===== config.mk =====
export PLATFORM = ihp-sg13g2
export DESIGN_NAME = alu_cmd_issuer
export DESIGN_NICKNAME = d
export VERILOG_FILES = /design/src/rtl/alu_pkg.sv /design/src/rtl/alu_cmd_issuer_cmd_fifo.sv /design/src/rtl/alu_cmd_issuer.sv
export SDC_FILE = /design/constraint.sdc
export NUM_CORES = 1
export LEC_CHECK = 0
export BUFFER_PORTS_ARGS = -buffer_cell sg13g2_buf_2
export CORE_UTILIZATION = 59
export CTS_BUF_LIST = sg13g2_buf_8
export CTS_CLUSTER_DIAMETER = 80
export DETAILED_ROUTE_END_ITERATION = 16
export MAX_ROUTING_LAYER = Metal4
export PLACE_DENSITY = 0.88
export SLEW_MARGIN = 20
export SYNTH_ARGS = -nofsm -noshare
export SYNTH_HDL_FRONTEND = slang
export SYNTH_SLANG_ARGS = --single-unit

===== constraint.sdc =====
create_clock -name clk -period 1.4 [get_ports clk]
set_input_delay 0.14 -clock clk [delete_from_list [all_inputs] [get_ports clk]]
set_output_delay 0.14 -clock clk [all_outputs]
set_load 0.005 [all_outputs]

===== src/rtl/alu_pkg.sv =====
// Shared definitions for the ALU command issuer.
//  - Default operand/opcode widths.
//  - ALU opcode encodings (OP_ADD .. OP_CSR, plus the two illegal codes).
//  - Issuer FSM state encoding.
package alu_pkg;

  localparam int DEF_DATA_W = 8;
  localparam int DEF_OP_W   = 4;

  localparam logic [3:0] OP_ADD   = 4'b0000;
  localparam logic [3:0] OP_SUB   = 4'b0001;
  localparam logic [3:0] OP_MUL   = 4'b0010;
  localparam logic [3:0] OP_DIV   = 4'b0011;
  localparam logic [3:0] OP_AND   = 4'b0100;
  localparam logic [3:0] OP_OR    = 4'b0101;
  localparam logic [3:0] OP_XOR   = 4'b0110;
  localparam logic [3:0] OP_NOT   = 4'b0111;
  localparam logic [3:0] OP_SHL   = 4'b1000;
  localparam logic [3:0] OP_SHR   = 4'b1001;
  localparam logic [3:0] OP_ROL   = 4'b1010;
  localparam logic [3:0] OP_ROR   = 4'b1011;
  localparam logic [3:0] OP_CMP   = 4'b1100;
  localparam logic [3:0] OP_CSR   = 4'b1101;
  localparam logic [3:0] OP_ILL_E = 4'b1110;
  localparam logic [3:0] OP_ILL_F = 4'b1111;

  typedef enum logic [1:0] {
    ST_IDLE  = 2'd0,
    ST_ISSUE = 2'd1,
    ST_RESP  = 2'd2
  } state_t;

endpackage


===== src/rtl/alu_cmd_issuer_cmd_fifo.sv =====
// cmd_fifo: synchronous FIFO buffering issuer commands.
// Ports:
//  clk, rst_n        clock, asynchronous active-low reset (pointers/count only)
//  push, wr_data     write request and data (ignored when full)
//  pop, rd_data      read request (ignored when empty); rd_data shows the head
//                    entry combinationally so a pop can consume it in the same cycle
//  full, empty,count occupancy status
module cmd_fifo #(
  parameter int WIDTH = 20,
  parameter int DEPTH = 4
) (
  input  logic                     clk,
  input  logic                     rst_n,
  input  logic                     push,
  input  logic [WIDTH-1:0]         wr_data,
  input  logic                     pop,
  output logic [WIDTH-1:0]         rd_data,
  output logic                     full,
  output logic                     empty,
  output logic [$clog2(DEPTH):0]   count
);

  localparam int AW = $clog2(DEPTH);

  logic [WIDTH-1:0] mem [DEPTH];
  logic [AW-1:0]    wr_ptr_reg;
  logic [AW-1:0]    rd_ptr_reg;
  logic [AW:0]      count_reg;
  logic             do_push;
  logic             do_pop;

  assign do_push = push & ~full;
  assign do_pop  = pop & ~empty;

  // Storage carries no reset; only the pointers define what is valid.
  always_ff @(posedge clk) begin
    if (do_push) begin
      mem[wr_ptr_reg] <= wr_data;
    end
  end

  // DEPTH is a power of two, so the pointers wrap naturally.
  always_ff @(posedge clk or negedge rst_n) begin
    if (!rst_n) begin
      wr_ptr_reg <= '0;
      rd_ptr_reg <= '0;
      count_reg  <= '0;
    end else begin
      if (do_push) begin
        wr_ptr_reg <= wr_ptr_reg + AW'(1);
      end
      if (do_pop) begin
        rd_ptr_reg <= rd_ptr_reg + AW'(1);
      end
      case ({do_push, do_pop})
        2'b10:   count_reg <= count_reg + (AW+1)'(1);
        2'b01:   count_reg <= count_reg - (AW+1)'(1);
        default: count_reg <= count_reg;
      endcase
    end
  end

  assign rd_data = mem[rd_ptr_reg];
  assign full    = (count_reg == (AW+1)'(DEPTH));
  assign empty   = (count_reg == '0);
  assign count   = count_reg;

endmodule


===== src/rtl/alu_cmd_issuer.sv =====
// alu_cmd_issuer: initiator side of the ALU opcode interface.
// Buffers {opcode, A, B} commands, drives a combinational ALU with registered
// operands, waits SETTLE_CYCLES, captures result/carry (with forced values for
// divide-by-zero and illegal opcodes) and returns a response over valid/ready.
// Ports:
//  clk, rst_n                          clock, asynchronous active-low reset
//  cmd_valid/cmd_ready                 command handshake
//  cmd_opcode, cmd_a, cmd_b            command payload
//  alu_opcode, alu_a, alu_b            registered ALU inputs
//  alu_result, alu_carry               ALU outputs
//  rsp_valid/rsp_ready                 response handshake
//  rsp_result, rsp_carry, rsp_zero,
//  rsp_error                           response payload
//  busy                                work in flight or buffered
module alu_cmd_issuer
  import alu_pkg::*;
#(
  parameter int DATA_W        = DEF_DATA_W,
  parameter int OP_W          = DEF_OP_W,
  parameter int FIFO_DEPTH    = 4,
  parameter int SETTLE_CYCLES = 1
) (
  input  logic              clk,
  input  logic              rst_n,
  input  logic              cmd_valid,
  output logic              cmd_ready,
  input  logic [OP_W-1:0]   cmd_opcode,
  input  logic [DATA_W-1:0] cmd_a,
  input  logic [DATA_W-1:0] cmd_b,
  output logic [OP_W-1:0]   alu_opcode,
  output logic [DATA_W-1:0] alu_a,
  output logic [DATA_W-1:0] alu_b,
  input  logic [DATA_W-1:0] alu_result,
  input  logic              alu_carry,
  output logic              rsp_valid,
  input  logic              rsp_ready,
  output logic [DATA_W-1:0] rsp_result,
  output logic              rsp_carry,
  output logic              rsp_zero,
  output logic              rsp_error,
  output logic              busy
);

  localparam int FW = OP_W + 2 * DATA_W;
  localparam int CW = $clog2(FIFO_DEPTH) + 1;
  localparam int SW = (SETTLE_CYCLES > 1) ? $clog2(SETTLE_CYCLES) : 1;

  logic [FW-1:0]     push_word;
  logic [FW-1:0]     pop_word;
  logic              fifo_full;
  logic              fifo_empty;
  logic [CW-1:0]     fifo_count;
  logic              fifo_push;
  logic              fifo_pop;

  state_t            state_reg;
  logic [SW-1:0]     settle_cnt_reg;
  logic              accept_en_reg;
  logic [OP_W-1:0]   alu_opcode_reg;
  logic [DATA_W-1:0] alu_a_reg;
  logic [DATA_W-1:0] alu_b_reg;
  logic              rsp_valid_reg;
  logic [DATA_W-1:0] rsp_result_reg;
  logic              rsp_carry_reg;
  logic              rsp_zero_reg;
  logic              rsp_error_reg;

  logic [DATA_W-1:0] cap_result;
  logic              cap_carry;
  logic              cap_error;

  // accept_en_reg keeps cmd_ready low while in reset and rises on the
  // first clock after release.
  assign cmd_ready = accept_en_reg & ~fifo_full;
  assign fifo_push = cmd_valid & cmd_ready;
  assign fifo_pop  = (state_reg == ST_IDLE) & ~fifo_empty;
  assign push_word = {cmd_opcode, cmd_a, cmd_b};

  cmd_fifo #(
    .WIDTH (FW),
    .DEPTH (FIFO_DEPTH)
  ) u_cmd_fifo (
    .clk     (clk),
    .rst_n   (rst_n),
    .push    (fifo_push),
    .wr_data (push_word),
    .pop     (fifo_pop),
    .rd_data (pop_word),
    .full    (fifo_full),
    .empty   (fifo_empty),
    .count   (fifo_count)
  );

  // Response values derived from the operands currently held on the ALU.
  always_comb begin
    cap_result = alu_result;
    cap_error  = 1'b0;
    cap_carry  = 1'b0;
    if ((alu_opcode_reg == OP_W'(OP_DIV)) && (alu_b_reg == '0)) begin
      cap_result = '1;
      cap_error  = 1'b1;
    end else if ((alu_opcode_reg == OP_W'(OP_ILL_E)) ||
                 (alu_opcode_reg == OP_W'(OP_ILL_F))) begin
      cap_result = '0;
      cap_error  = 1'b1;
    end
    if ((alu_opcode_reg == OP_W'(OP_ADD)) || (alu_opcode_reg == OP_W'(OP_SUB))) begin
      cap_carry = alu_carry;
    end
  end

  always_ff @(posedge clk or negedge rst_n) begin
    if (!rst_n) begin
      state_reg      <= ST_IDLE;
      settle_cnt_reg <= '0;
      accept_en_reg  <= 1'b0;
      alu_opcode_reg <= '0;
      alu_a_reg      <= '0;
      alu_b_reg      <= '0;
      rsp_valid_reg  <= 1'b0;
      rsp_result_reg <= '0;
      rsp_carry_reg  <= 1'b0;
      rsp_zero_reg   <= 1'b0;
      rsp_error_reg  <= 1'b0;
    end else begin
      accept_en_reg <= 1'b1;
      case (state_reg)
        ST_IDLE: begin
          if (!fifo_empty) begin
            alu_opcode_reg <= pop_word[FW-1 -: OP_W];
            alu_a_reg      <= pop_word[2*DATA_W-1 -: DATA_W];
            alu_b_reg      <= pop_word[DATA_W-1:0];
            settle_cnt_reg <= SW'(SETTLE_CYCLES - 1);
            state_reg      <= ST_ISSUE;
          end
        end
        ST_ISSUE: begin
          if (settle_cnt_reg != '0) begin
            settle_cnt_reg <= settle_cnt_reg - SW'(1);
          end else begin
            rsp_result_reg <= cap_result;
            rsp_carry_reg  <= cap_carry;
            rsp_zero_reg   <= (cap_result == '0);
            rsp_error_reg  <= cap_error;
            rsp_valid_reg  <= 1'b1;
            state_reg      <= ST_RESP;
          end
        end
        ST_RESP: begin
          // Payload registers are untouched here, so they stay stable
          // until the consumer takes the response.
          if (rsp_ready) begin
            rsp_valid_reg <= 1'b0;
            state_reg     <= ST_IDLE;
          end
        end
        default: begin
          state_reg <= ST_IDLE;
        end
      endcase
    end
  end

  assign alu_opcode = alu_opcode_reg;
  assign alu_a      = alu_a_reg;
  assign alu_b      = alu_b_reg;
  assign rsp_valid  = rsp_valid_reg;
  assign rsp_result = rsp_result_reg;
  assign rsp_carry  = rsp_carry_reg;
  assign rsp_zero   = rsp_zero_reg;
  assign rsp_error  = rsp_error_reg;
  assign busy       = (state_reg != ST_IDLE) || (fifo_count != '0);

endmodule


After elaboration in Yosys (flattened, before gate mapping)
Memory sizes are Yosys's and may differ from the RTL's. A register that Yosys moved wholly into a read port is not among the register bits.
Index checks and enable logic that the tools add are counted.
{"block": "word_totals", "register_bits": 23, "ramBits": 80, "inputBits": 33, "output_inout_bits": 34, "word_cells": 75, "memories": 1}
{"name": "u_cmd_fifo.mem", "words": 4, "word_bits": 20, "read_ports": 1, "rd_clocked_by_memory_dff": 1, "write_ports": 1, "line": "alu_cmd_issuer_cmd_fifo.sv:25", "text": "logic [WIDTH-1:0] mem [DEPTH];"}
{"block": "classes", "n_addsub": 5, "n_eq_ne": 12, "n_mux": 18, "bitwise": 8, "reduce_logical": 20}
{"op": "logical NOT 8 bit", "n": 2}
{"op": "two-way mux 8 bit", "n": 2}
{"op": "two-way mux 1 bit", "n": 9}
{"op": "equality test 4 bit (second input constant)", "n": 2}
{"op": "nonzero test 2 bit", "n": 4}
{"op": "two-way mux 2 bit", "n": 3}
{"op": "!= test 2 bit (second input constant)", "n": 3}
{"op": "one-hot mux 2 bit (3 select lines)", "n": 1}
{"op": "one-hot mux 3 bit (2 select lines)", "n": 1}
{"op": "AND reduction 2 bit", "n": 3}
{"op": "AND reduction 3 bit", "n": 2}
{"op": "bitwise AND 1 bit", "n": 5}
{"op": "adder 2 x 1 -> 2 bit (second input constant)", "n": 2}
{"op": "equality test 2 x 1 -> 1 bit (second input constant)", "n": 2}
{"op": "equality test 2 bit (second input constant)", "n": 2}
{"op": "equality test 4 x 1 -> 1 bit (second input constant)", "n": 1}
{"op": "equality test 4 x 2 -> 1 bit (second input constant)", "n": 1}
{"op": "logical NOT 4 bit", "n": 1}
{"op": "one-hot mux 1 bit (2 select lines)", "n": 2}
{"op": "adder 3 x 1 -> 3 bit (second input constant)", "n": 1}
{"op": "equality test 3 bit (second input constant)", "n": 1}
{"op": "logical NOT 3 bit", "n": 1}
{"op": "logical OR 1 bit", "n": 3}
{"op": "NOT 1 bit", "n": 3}
{"op": "6 further kinds", "n": 6}

Depth between registers and ports, before layout
Gate-level depths: netlist (run 1).
{"block": "logic_depth", "word_depth": 7, "ltp_mapped": 6}

Modules after synthesis
From an unflattened synthesis (run 1), not the netlist that was laid out.
{"block": "unflattened", "hier_cells": 359, "area_unflattened_um2": 9833.7}
{"module": "cmd_fifo", "n_inst": 1, "cells_each": 241, "area_each_um2": 7172.3, "seq_area_each_um2": 4262.0}
{"module": "alu_cmd_issuer", "n_inst": 1, "cells_each": 118, "area_each_um2": 2661.4, "seq_area_each_um2": 1714.6}

Worst setup path before layout (run 1)
Ideal clock, no wire load.
{"block": "synth_path", "path_kind": "register to register", "start": "register u_cmd_fifo.rd_ptr_reg[0]", "end": "register alu_opcode_reg[2], in the netlist alu_opcode[2]", "setup_time_ns": 0.122, "arrival_ns": 0.849, "t_required_ns": 1.278, "slack_ns": 0.429, "stages_incl_launch_ff": 5, "synth_period_minus_slack_ns": 0.971, "path_cell_list": "dfrbpq_1 -> buf_2 -> buf_2 -> mux4_1 -> mux2_1"}
{"item": "start: declaration", "line": "alu_cmd_issuer_cmd_fifo.sv:27", "text": "logic [AW-1:0] rd_ptr_reg;"}
{"item": "start signal: assignment", "line": "alu_cmd_issuer_cmd_fifo.sv:53", "text": "rd_ptr_reg <= rd_ptr_reg + AW'(1);"}
{"item": "end signal: assignment", "line": "alu_cmd_issuer.sv:130", "text": "alu_opcode_reg <= pop_word[FW-1 -: OP_W];"}
{"item": "end: declaration", "line": "alu_cmd_issuer.sv:59", "text": "logic [OP_W-1:0] alu_opcode_reg;"}

Worst setup path after layout (run 1)
{"block": "layout_path", "start": "register u_cmd_fifo.count_reg[1], in the netlist u_cmd_fifo.count[1]", "end": "memory u_cmd_fifo.mem[1][10]"}
{"block": "layout_via", "elab_chain_cells": 7}
{"item": "start: declaration", "line": "alu_cmd_issuer_cmd_fifo.sv:28", "text": "logic [AW:0] count_reg;"}
{"item": "start signal: assignment", "line": "alu_cmd_issuer_cmd_fifo.sv:56", "text": "2'b10: count_reg <= count_reg + (AW+1)'(1);"}
{"item": "start signal: assignment", "line": "alu_cmd_issuer_cmd_fifo.sv:57", "text": "2'b01: count_reg <= count_reg - (AW+1)'(1);"}
{"item": "start signal: assignment", "line": "alu_cmd_issuer_cmd_fifo.sv:58", "text": "default: count_reg <= count_reg;"}
{"item": "equality test 3 bit *", "line": "alu_cmd_issuer_cmd_fifo.sv:64", "text": "assign full = (count_reg == (AW+1)'(DEPTH));"}
{"item": "NOT 1 bit *", "line": "alu_cmd_issuer_cmd_fifo.sv:32, alu_cmd_issuer.sv:74"}
{"item": "bitwise AND 1 bit", "line": "alu_cmd_issuer.sv:74", "text": "assign cmd_ready = accept_en_reg & ~fifo_full;"}
{"item": "bitwise AND 1 bit", "line": "alu_cmd_issuer.sv:75", "text": "assign fifo_push = cmd_valid & cmd_ready;"}
{"item": "bitwise AND 1 bit *", "line": "alu_cmd_issuer_cmd_fifo.sv:32", "text": "assign do_push = push & ~full;"}
{"item": "two-way mux 1 bit *", "line": "alu_cmd_issuer_cmd_fifo.sv:37", "text": "if (do_push) begin"}
{"item": "two-way mux 1 bit (not written as such) *", "line": "alu_cmd_issuer_cmd_fifo.sv:38", "text": "mem[wr_ptr_reg] <= wr_data;"}
{"item": "end: declaration", "line": "alu_cmd_issuer_cmd_fifo.sv:25"}
Mark *: on every way between the ends. The rest lies on a longest branch, timed or not.

==> results of run 1 <==
synth_stat cells (3+ instances only):
cell        n
buf_2       6
nor4_1      4
buf_4       5
xnor2_1     3
and3_1      3
nand2_1    14
nand2b_1    3
nand3_1     3
o21ai_1    12
mux2_1    101
nor3_1      3
a21o_1      4
buf_1       6
buf_8       6
nor2_1      4
inv_1       4
mux4_1     20
dfrbpq_1  122
a21oi_1    15
kinds of logic (layout without fill, tap and decap cells):
| group | count (synthesis) | count (layout) |
|---|---|---|
| xor+xnor | 4 | 4 |
| flops | 122 | 122 |
| buf+inv | 27 | 161 |
| other cells | 1 | 81 |
| simple gates | 44 | 44 |
| mux | 121 | 121 |
| compound gates | 33 | 33 |
how the worst max path moves through the flow:
stage,end,slack (ns)
2_1_floorplan,alu_opcode[2],0.43
3_3_place_gp,u_cmd_fifo.mem[1][14],0.21
3_5_place_dp,u_cmd_fifo.mem[3][10],0.16
4_1_cts,u_cmd_fifo.mem[3][7],0.10
5_1_grt,u_cmd_fifo.mem[1][10],0.003
6_report,u_cmd_fifo.mem[1][10],0.08
cell usage in the layout (no fill, tap or decap), types with 4 or more instances in the layout:
cell type and instances:
a21o_1 4, a21oi_1 15, buf_1 19, buf_2 81, buf_8 49, dfrbpq_1 122
inv_1 10, mux2_1 101, mux4_1 20, nand2_1 14, nor2_1 4, nor4_1 4
o21ai_1 12, tiehi 81
worst reg2reg max path, stage by stage (launching register included):
cell and delay (ns):
dfrbpq_1 0.23, nor2_2 0.08, a21oi_2 0.16, nand3b_1 0.30
buf_2 0.24, mux2_1 0.18
metal layers:
| metal | GRT usage, % | part of all wire [%] | wire [um] | vias up |
|---|---|---|---|---|
| Metal5 | - | 0 | 0 | - |
| Metal4 | 0.3964 | 2.4 | 423 | 0 |
| Metal2 | 24.66 | 57 | 9964 | 1655 |
| Metal3 | 13.17 | 41 | 7194 | 83 |
| Metal1 | - | - | - | 1751 |
cell type report:
type / count / area share, %
clock buffer: 49 / 9.582
clock inverter: 6 / 0.2708
inverter: 4 / 0.1805
multi-input combinational: 202 / 28.05
sequential: 122 / 49.55
tie: 81 / 4.874
timing repair buffer: 102 / 7.491
metrics by stage:
stage / instance area [um2] / setup slack (ns)
2_1_floorplan: 10280 / 0.4292
3_3_place_gp: 10830 / 0.2097
3_5_place_dp: 10830 / 0.1586
4_1_cts: 12030 / 0.1020
5_1_grt: 12060 / 0.002881
6_report: 12060 / 0.08373
report_power, final:
part	internal [mW]	switching, mW	total [mW]
Clock	2.57	1.19	3.76
Combinational	2.12	1.28	3.40
Sequential	7.09	0.734	7.83
what timing repair did:
action | 4_1_cts | 5_1_grt
hold endpoints to repair | 1 | 0
setup buffers | 0 | 3
hold buffers | 1 | 0
endpoints found under the setup margin | 0 | 7
==> run metrics, run 1 <==
RSZ-0062 raised after global routing=no; CP startpoint=u_cmd_fifo.count[1]; Compound-Gate Fraction of Synth Area=3.348%; CTS H-Tree Depth=5; Fin. Hold Viols=0; worst-margin pin slew=0.2881 ns; Initial Utilization=60.91%; Clock Root Buffer=buf_8; Endpoint, Worst Hold=u_cmd_fifo.mem[3][6]; largest reg by FF count=u_cmd_fifo.mem; CTS tree=built; Setup Crit Path Kind=flip-flop to flip-flop; Worst-path clk slew=0.02 ns; top cell type's share of synthesized area=between 60% and 70%; multiplexer area fraction after synthesis=a little over a quarter; DRT Pass-1 Iters=4; die height=163.2 um; slew margin rel.=just under 90%; Crit path max-delay family=simple AND/OR/NAND/NOR gates; Slowest Stage Delay on Critical Path=0.30 ns; worst r2r path cells=5; Hold Startpoint=cmd_b[6]; Fmax=759.7 MHz; Via Count=3489; number of antenna violations at the first check in global routing=0; mapped cell area=slightly below 0.01 mm2; worst r2r src=u_cmd_fifo.count[1]; DRT iter0 DRCs=a little over 200; CTS Buffer Depth=3; library cells used by synthesis=31; flop-to-flop setup slack=roughly 0.084 ns; CP Launch Type=flip-flop; Cells after DPL=507; gr ovfl total=0; layout overhead on the synthesized area=24.33%; prevailing post-synth register cell=dfrbpq_1; Worst path depth=5; simple-gate portion of the synthesized area=4.189%; Yosys warnings=1; final wirelength=17580 um; crit-path cells=nor2_2 > a21oi_2 > nand3b_1 > buf_2 > mux2_1; ANT cells=0; post-route ant nets=0; failing checks=fanout limit; max-fanout violation count=1; arrival time at the worst endpoint=between 1 and 1.5 ns; endpoints failing setup=0; IO Port Bufs=66; register area share after synthesis=between 60% and 70%; Pwr per Cell Area=1242 mW/mm2; Crit Reg-Reg Endpoint=u_cmd_fifo.mem[1][10]; crit-path max FO=8; CP required=1.58 ns; total track usage=12.78%; DRC=0; DP HPWL=11810 um; Final GP Congestion=between 0.5 and 0.6; Tap Cells=0; largest net degree at the start of global routing=17; area of the die=0.02664 mm2; Worst Hold Class=input port to flip-flop; Site Rows=33; CORE AREA=0.01593 mm2; Max Cap Viol=0; clock latency on the worst-skew pair=0.30 ns; status=complete, but fails checks; final critical-path share of the clock period=~94%; total CTS buffers=49; Period minus WS final=1.316 ns; share of layout cells above drive strength 1=24.03%; vias in the first global route=roughly 3700; Final nets=595; register area=0.005977 mm2; final hold slack=0.05868 ns; area occupied by multi-input gates=0.003384 mm2; Buf/Inv on CP=1; final core utilization=about three quarters; clock sink total=122; Critical-path top delay cell=nand3b_1; Setup Skew=0.006750 ns; number of flip-flops in the largest register=80; Avg Synthesized Cell Area=27.56 um2; Mapped Cells=352; ranking of synthesized cells by area=dfrbpq_1 (62%), mux2_1 (19%), mux4_1 (7.9%); first-pass GRT wire length=27080 um; top cell type by total area after synthesis=dfrbpq_1; Wirelength per Cell=31.06 um; IO Pins=67; post-route setup TNS=0 ns; Worst Hold Depth=2; Slew Limit Fails=0; crit end category=flip-flop; main combinational cell family by area after synthesis=multiplexers; Final Non-Filler Cells=566; Post-CTS Resized=0; DR vias/cell=6.164; Synth Register Bits=approximately 120; die width=163.2 um; Pwr Total=14.98 mW; xor and xnor area share after synthesis=0.5985%; Lkg Pwr=353.1 nW; VDD IR-drop max=10.51 mV; layout filler cell count=554
(Power assumes the default switching activity.)
==> inputs of run 2 (changes only) <==
- BUFFER_PORTS_ARGS: -buffer_cell sg13g2_buf_2 -> -buffer_cell sg13g2_buf_4
==> run 2 against run 1 <==
The flow still finishes with violations (fanout limit). Core utilization grew 2.8 points. First-iteration DRC count shrank 7.2%. Setup slack got worse by 0.0022 ns. Global-route usage fell by 0.43 points. Clock skew grew 0.0025 ns. Largest cell class unchanged. Sequential share of layout area down 1.8 points.
==> run metrics, run 2 (same netlist as run 1, synthesis figures left out) <==
status=complete, but fails checks; failing checks=fanout limit; area occupied by multi-input gates=0.003384 mm2; first-pass GRT wire length=between 20000 and 30000 um; post-route setup TNS=0 ns; ANT cells=0; Initial Utilization=roughly three fifths; clock latency on the worst-skew pair=0.30 ns; arrival time at the worst endpoint=~1.5 ns; number of antenna violations at the first check in global routing=0; endpoints failing setup=0; total CTS buffers=49; Fin. Hold Viols=0; slew margin rel.=85.29%; worst-margin pin slew=0.3689 ns; crit-path cells=nor2_2 > a21oi_2 > nand3_1 > buf_2 > mux2_1; Lkg Pwr=342.7 nW; final critical-path share of the clock period=94.18%; DRT Pass-1 Iters=4; Tap Cells=0; layout filler cell count=between 400 and 500; most frequent cells in the layout=dfrbpq_1 (122), mux2_1 (101), tiehi (81); DR vias/cell=6.019; RSZ-0062 raised after global routing=no; CP required=1.57 ns; Setup Slack @ Placement=between 0.08 and 0.09 ns; Switch Pwr=3.153 mW; Metal4 WL=around 390 um; number of flip-flops in the largest register=80; largest reg by FF count=u_cmd_fifo.mem; post-route worst setup slack=0.08154 ns; Clock Root Buffer=buf_8; DP HPWL=12050 um; die height=between 150 and 200 um; Slowest Stage Delay on Critical Path=0.30 ns; crit end category=flip-flop; layout overhead on the synthesized area=28.95%; Via Count=3431; Sw Share=20.76%; most common cell after layout, fill and taps aside=dfrbpq_1; Worst-path clk slew=0.02 ns; CTS H-Tree Depth=5; Worst Hold Class=input port to flip-flop; DRT iter0 DRCs=~190; Setup Crit Path Kind=flip-flop to flip-flop; Clock Power Share=24.6%; Period minus WS final=1.318 ns; Final nets=599; VDD IR-drop max=12.23 mV; IO Port Bufs=between 60 and 70; Fmax=~760 MHz; Wirelength per Cell=around 30 um; Final GP Congestion=a little under 0.6; Max Cap Viol=0; Comb power frac=roughly a quarter; largest net degree at the start of global routing=17; vias in the first global route=3770; Metal3 WL post-DR=7127 um; Pwr per Cell Area=around 1200 mW/mm2; Setup Skew=between 0.009 and 0.01 ns; die width=163.2 um; area of the die=about 0.027 mm2; IO Pins=67; post-route ant nets=0; final wirelength=16980 um; CTS tree=built; gr ovfl total=0; CTS Buffer Depth=3; CP Launch Type=flip-flop; CORE AREA=0.01593 mm2; Site Rows=33; register area=0.005977 mm2; crit-path max FO=7; Seq pwr share=51.6%; total track usage=approximately 12%; DRT Metal2 WL=9464 um; share of layout cells above drive strength 1=23.16%; Critical-path top delay cell=nand3_1; clock sink total=122; DRC=0; Slew Limit Fails=0; Int Pwr=~12 mW; max-fanout violation count=1
[run 2: changes by cell type in the layout (fill, tap and decap cells not counted)]
cell and change:
buf_2 -74, buf_1 +8, buf_8 +5, buf_4 +65
[run 2: critical path, delay by kind of cell, from the launching register on]
kind	cells	cell delay [ns]
flops	1	0.24
mux	1	0.17
compound gates	1	0.17
simple gates	2	0.38
buf+inv	1	0.23
[run 2: final timing paths]
kind	start	to	slack (ns)	cells past startpoint
worst max register to register	u_cmd_fifo.count[1]	u_cmd_fifo.mem[3][5]	0.08	5
worst min register to register	rsp_result[2]	rsp_result[2]	0.29	2
worst max-delay path	u_cmd_fifo.count[1]	u_cmd_fifo.mem[3][5]	0.08	5
max in group asynchronous	rst_n	rsp_result[5]	0.92	3
worst min-delay path	cmd_b[2]	u_cmd_fifo.mem[3][2]	0.05	2
min in group asynchronous	rst_n	rsp_result[7]	0.17	2
[run 2: area by class of cell]
type / instances / share of cell area, %
multi-input cells: 202 / 27.05
repair buffers: 106 / 10.80
clock inverters: 6 / 0.2611
inverters: 4 / 0.1740
clock buffers: 49 / 9.239
flip-flops and latches: 122 / 47.77
tie cells: 81 / 4.699
[run 2: repair_timing]
action	in CTS	in global routing
gates resized for setup	0	1
endpoints found under the hold margin	1	0
setup buffers	0	2
hold buffers	1	0
endpoints found under the setup margin	0	21
[run 2: metrics by stage]
stage / cells / hold slack, ns / util, % / total power, mW / instance area, um2
after floorplan: 432 / 0.2210 / - / 10.15 / 10280
after global placement: 512 / 0.2766 / 70.77 / 11.23 / 11270
after detailed placement: 512 / 0.2794 / 70.77 / 11.40 / 11270
after CTS: 568 / 0.03254 / 78.33 / 15.21 / 12480
after global routing: 570 / 0.02475 / 78.55 / 15.81 / 12510
final: 570 / 0.04788 / 78.55 / 15.19 / 12510
[run 2: routing by layer]
layer | vias up | part of all wire, % | track usage (%)
Metal2 | 1606 | 56 | 23.13
Metal5 | - | 0 | -
Metal4 | 0 | 2.3 | 0
Metal1 | 1762 | - | -
Metal3 | 63 | 42 | 13.56
[run 2: power by group through the flow]
stage | combinational, mW | clock [mW] | sequential (mW)
2_1_floorplan | 2.60 | 0 | 7.55
3_3_place_gp | 3.43 | 0 | 7.79
3_5_place_dp | 3.54 | 0 | 7.86
4_1_cts | 3.60 | 3.77 | 7.84
5_1_grt | 3.88 | 3.95 | 7.98
6_report | 3.61 | 3.74 | 7.84
==> inputs of run 3 (changes only) <==
- CORE_MARGIN: default -> 35
==> run 3 against run 2 <==
The run still ends with fanout limit unresolved. Critical endpoint is now u_cmd_fifo.mem[2][18]. Largest cell class unchanged. Routed wire length increased by 14%. Maximum frequency rose by 6.2%. Register-to-register slack improved by 0.08 ns. Clock skew about the same. Design area is 0.19% lower. Critical path type unchanged.
==> run metrics, run 3 (same netlist as run 1, synthesis figures left out) <==
ANT cells=0; DP HPWL=12850 um; CTS tree=built; clock sink total=approximately 120; share of layout cells above drive strength 1=23.51%; layout overhead on the synthesized area=28.71%; die width=between 150 and 200 um; final wirelength=19390 um; largest reg by FF count=u_cmd_fifo.mem; Fmax=805.3 MHz; Setup Skew=between 0.009 and 0.01 ns; most common cell after layout, fill and taps aside=dfrbpq_1; CORE AREA=between 0.015 and 0.02 mm2; Critical-path top delay cell=nand3_1; max-fanout violation count=1; largest net degree at the start of global routing=17; Clock Power Share=24.6%; CP Launch Type=flip-flop; total CTS buffers=49; clock latency on the worst-skew pair=0.30 ns; DRT Pass-1 Iters=4; worst-margin pin slew=just over 0.3 ns; Final Non-Filler Cells=between 500 and 600; VDD IR-drop max=slightly above 7 mV; Setup Crit Path Kind=flip-flop to flip-flop; Metal3 WL post-DR=slightly above 8000 um; DRT iter0 DRCs=192; gr ovfl total=0; IO Port Bufs=66; Final GP Congestion=0.6720; number of flip-flops in the largest register=80; Crit path max-delay family=simple AND/OR/NAND/NOR gates; post-route setup TNS=0 ns; Max Cap Viol=0; Worst path depth=5; vias in the first global route=roughly 3800; Cells after DPL=512; Comb power frac=24.1%; first-pass GRT wire length=29330 um; CTS Buffer Depth=3; crit-path cells=nor2_2 > a21oi_2 > nand3_1 > buf_4 > mux2_1; Worst Hold Depth=2; Site Rows=33; Sw Share=21.63%; DRT Metal2 WL=10340 um; crit end category=flip-flop; Initial Utilization=60.69%; die height=~200 um; slew margin rel.=87.97%; arrival time at the worst endpoint=1.41 ns; CTS H-Tree Depth=5; IO Pins=between 60 and 70; status=complete, but fails checks; Slowest Stage Delay on Critical Path=0.30 ns; Via Count=3555; Slew Limit Fails=0; number of antenna violations at the first check in global routing=0; Worst-path clk slew=0.03 ns; Period minus WS final=1.242 ns; Lkg Pwr=344.7 nW; Wirelength per Cell=34.02 um; Pwr per Cell Area=about 1200 mW/mm2; DRC=0; crit-path max FO=8; most frequent cells in the layout=dfrbpq_1 (122), mux2_1 (101), tiehi (81); post-route ant nets=0; Fin. Hold Viols=0; total track usage=9.222%; DR vias/cell=6.237; design area=between 0.01 and 0.015 mm2; Tap Cells=0; Int Pwr=12.02 mW; Worst Hold Class=input port to flip-flop; Seq pwr share=51.3%; endpoints failing setup=0; Buf/Inv on CP=1; RSZ-0062 raised after global routing=no; Final nets=599; worst r2r path cells=5; failing checks=fanout limit; layout filler cell count=514; Clock Root Buffer=buf_8; Switch Pwr=around 3.3 mW; Metal4 WL=927 um; area of the die=0.03930 mm2; final critical-path share of the clock period=88.70%; CP required=1.57 ns; placed inst area=0.01125 mm2
[run 3: cell types whose count changed in the layout (fill, tap and decap cells not counted)]
cell,delta
buf_1,-1
buf_2,+1
buf_4,+4
buf_8,-4
nor4_1,-1
nor4_2,+1
[run 3: worst paths after layout]
| kind | startpoint | end | slack (ns) |
|---|---|---|---|
| worst max-delay path | u_cmd_fifo.count[1] | u_cmd_fifo.mem[2][18] | 0.16 |
| worst min-delay path | cmd_b[3] | u_cmd_fifo.mem[2][3] | 0.05 |
| worst max register to register | u_cmd_fifo.count[1] | u_cmd_fifo.mem[2][18] | 0.16 |
| worst min register to register | rsp_result[2] | rsp_result[2] | 0.29 |
| max in group asynchronous | rst_n | alu_a[6] | 0.92 |
| min in group asynchronous | rst_n | u_cmd_fifo.wr_ptr_reg[0] | 0.07 |
[run 3: power groups by stage]
| stage | Clock [mW] | Sequential, mW | Combinational (mW) |
|---|---|---|---|
| floorplan | 0 | 7.55 | 2.60 |
| global placement | 0 | 7.77 | 3.51 |
| detailed placement | 0 | 7.85 | 3.59 |
| CTS | 3.78 | 7.87 | 3.73 |
| global route | 3.95 | 8.00 | 3.97 |
| finish | 3.78 | 7.86 | 3.70 |
[run 3: what timing repair did]
item | CTS | global route
hold buffers | 1 | 0
endpoints found under the setup margin | 0 | 22
gates resized for setup | 0 | 1
setup buffers | 0 | 2
endpoints found under the hold margin | 1 | 0
[run 3: routing by layer]
| layer | part of all wire [%] | GRT usage [%] | up-vias |
|---|---|---|---|
| Metal5 | 0 | - | - |
| Metal4 | 4.8 | 0.1000 | 0 |
| Metal3 | 42 | 9.984 | 126 |
| Metal2 | 53 | 17.38 | 1663 |
| Metal1 | - | - | 1766 |
[run 3: layout make-up]
| cell class | instances | area [um2] | area share, % |
|---|---|---|---|
| clock inverters | 6 | 32.66 | 0.2616 |
| repair buffers | 106 | 1317 | 10.55 |
| multi-input cells | 202 | 3395 | 27.19 |
| flip-flops and latches | 122 | 5977 | 47.86 |
| inverters | 4 | 21.77 | 0.1744 |
| tie cells | 81 | 587.9 | 4.708 |
| clock buffers | 49 | 1156 | 9.256 |
[run 3: through the flow]
step	power, mW	utilization (%)	hold slack [ns]	worst slack [ns]
2_1_floorplan	10.15	-	0.2210	0.4292
4_1_cts	15.38	77.90	0.03544	0.03591
5_1_grt	15.93	78.11	0.02491	0.06032
6_report	15.34	78.11	0.04989	0.1582
3_5_place_dp	11.44	70.37	0.2847	0.09548
3_3_place_gp	11.28	70.37	0.2763	0.1742
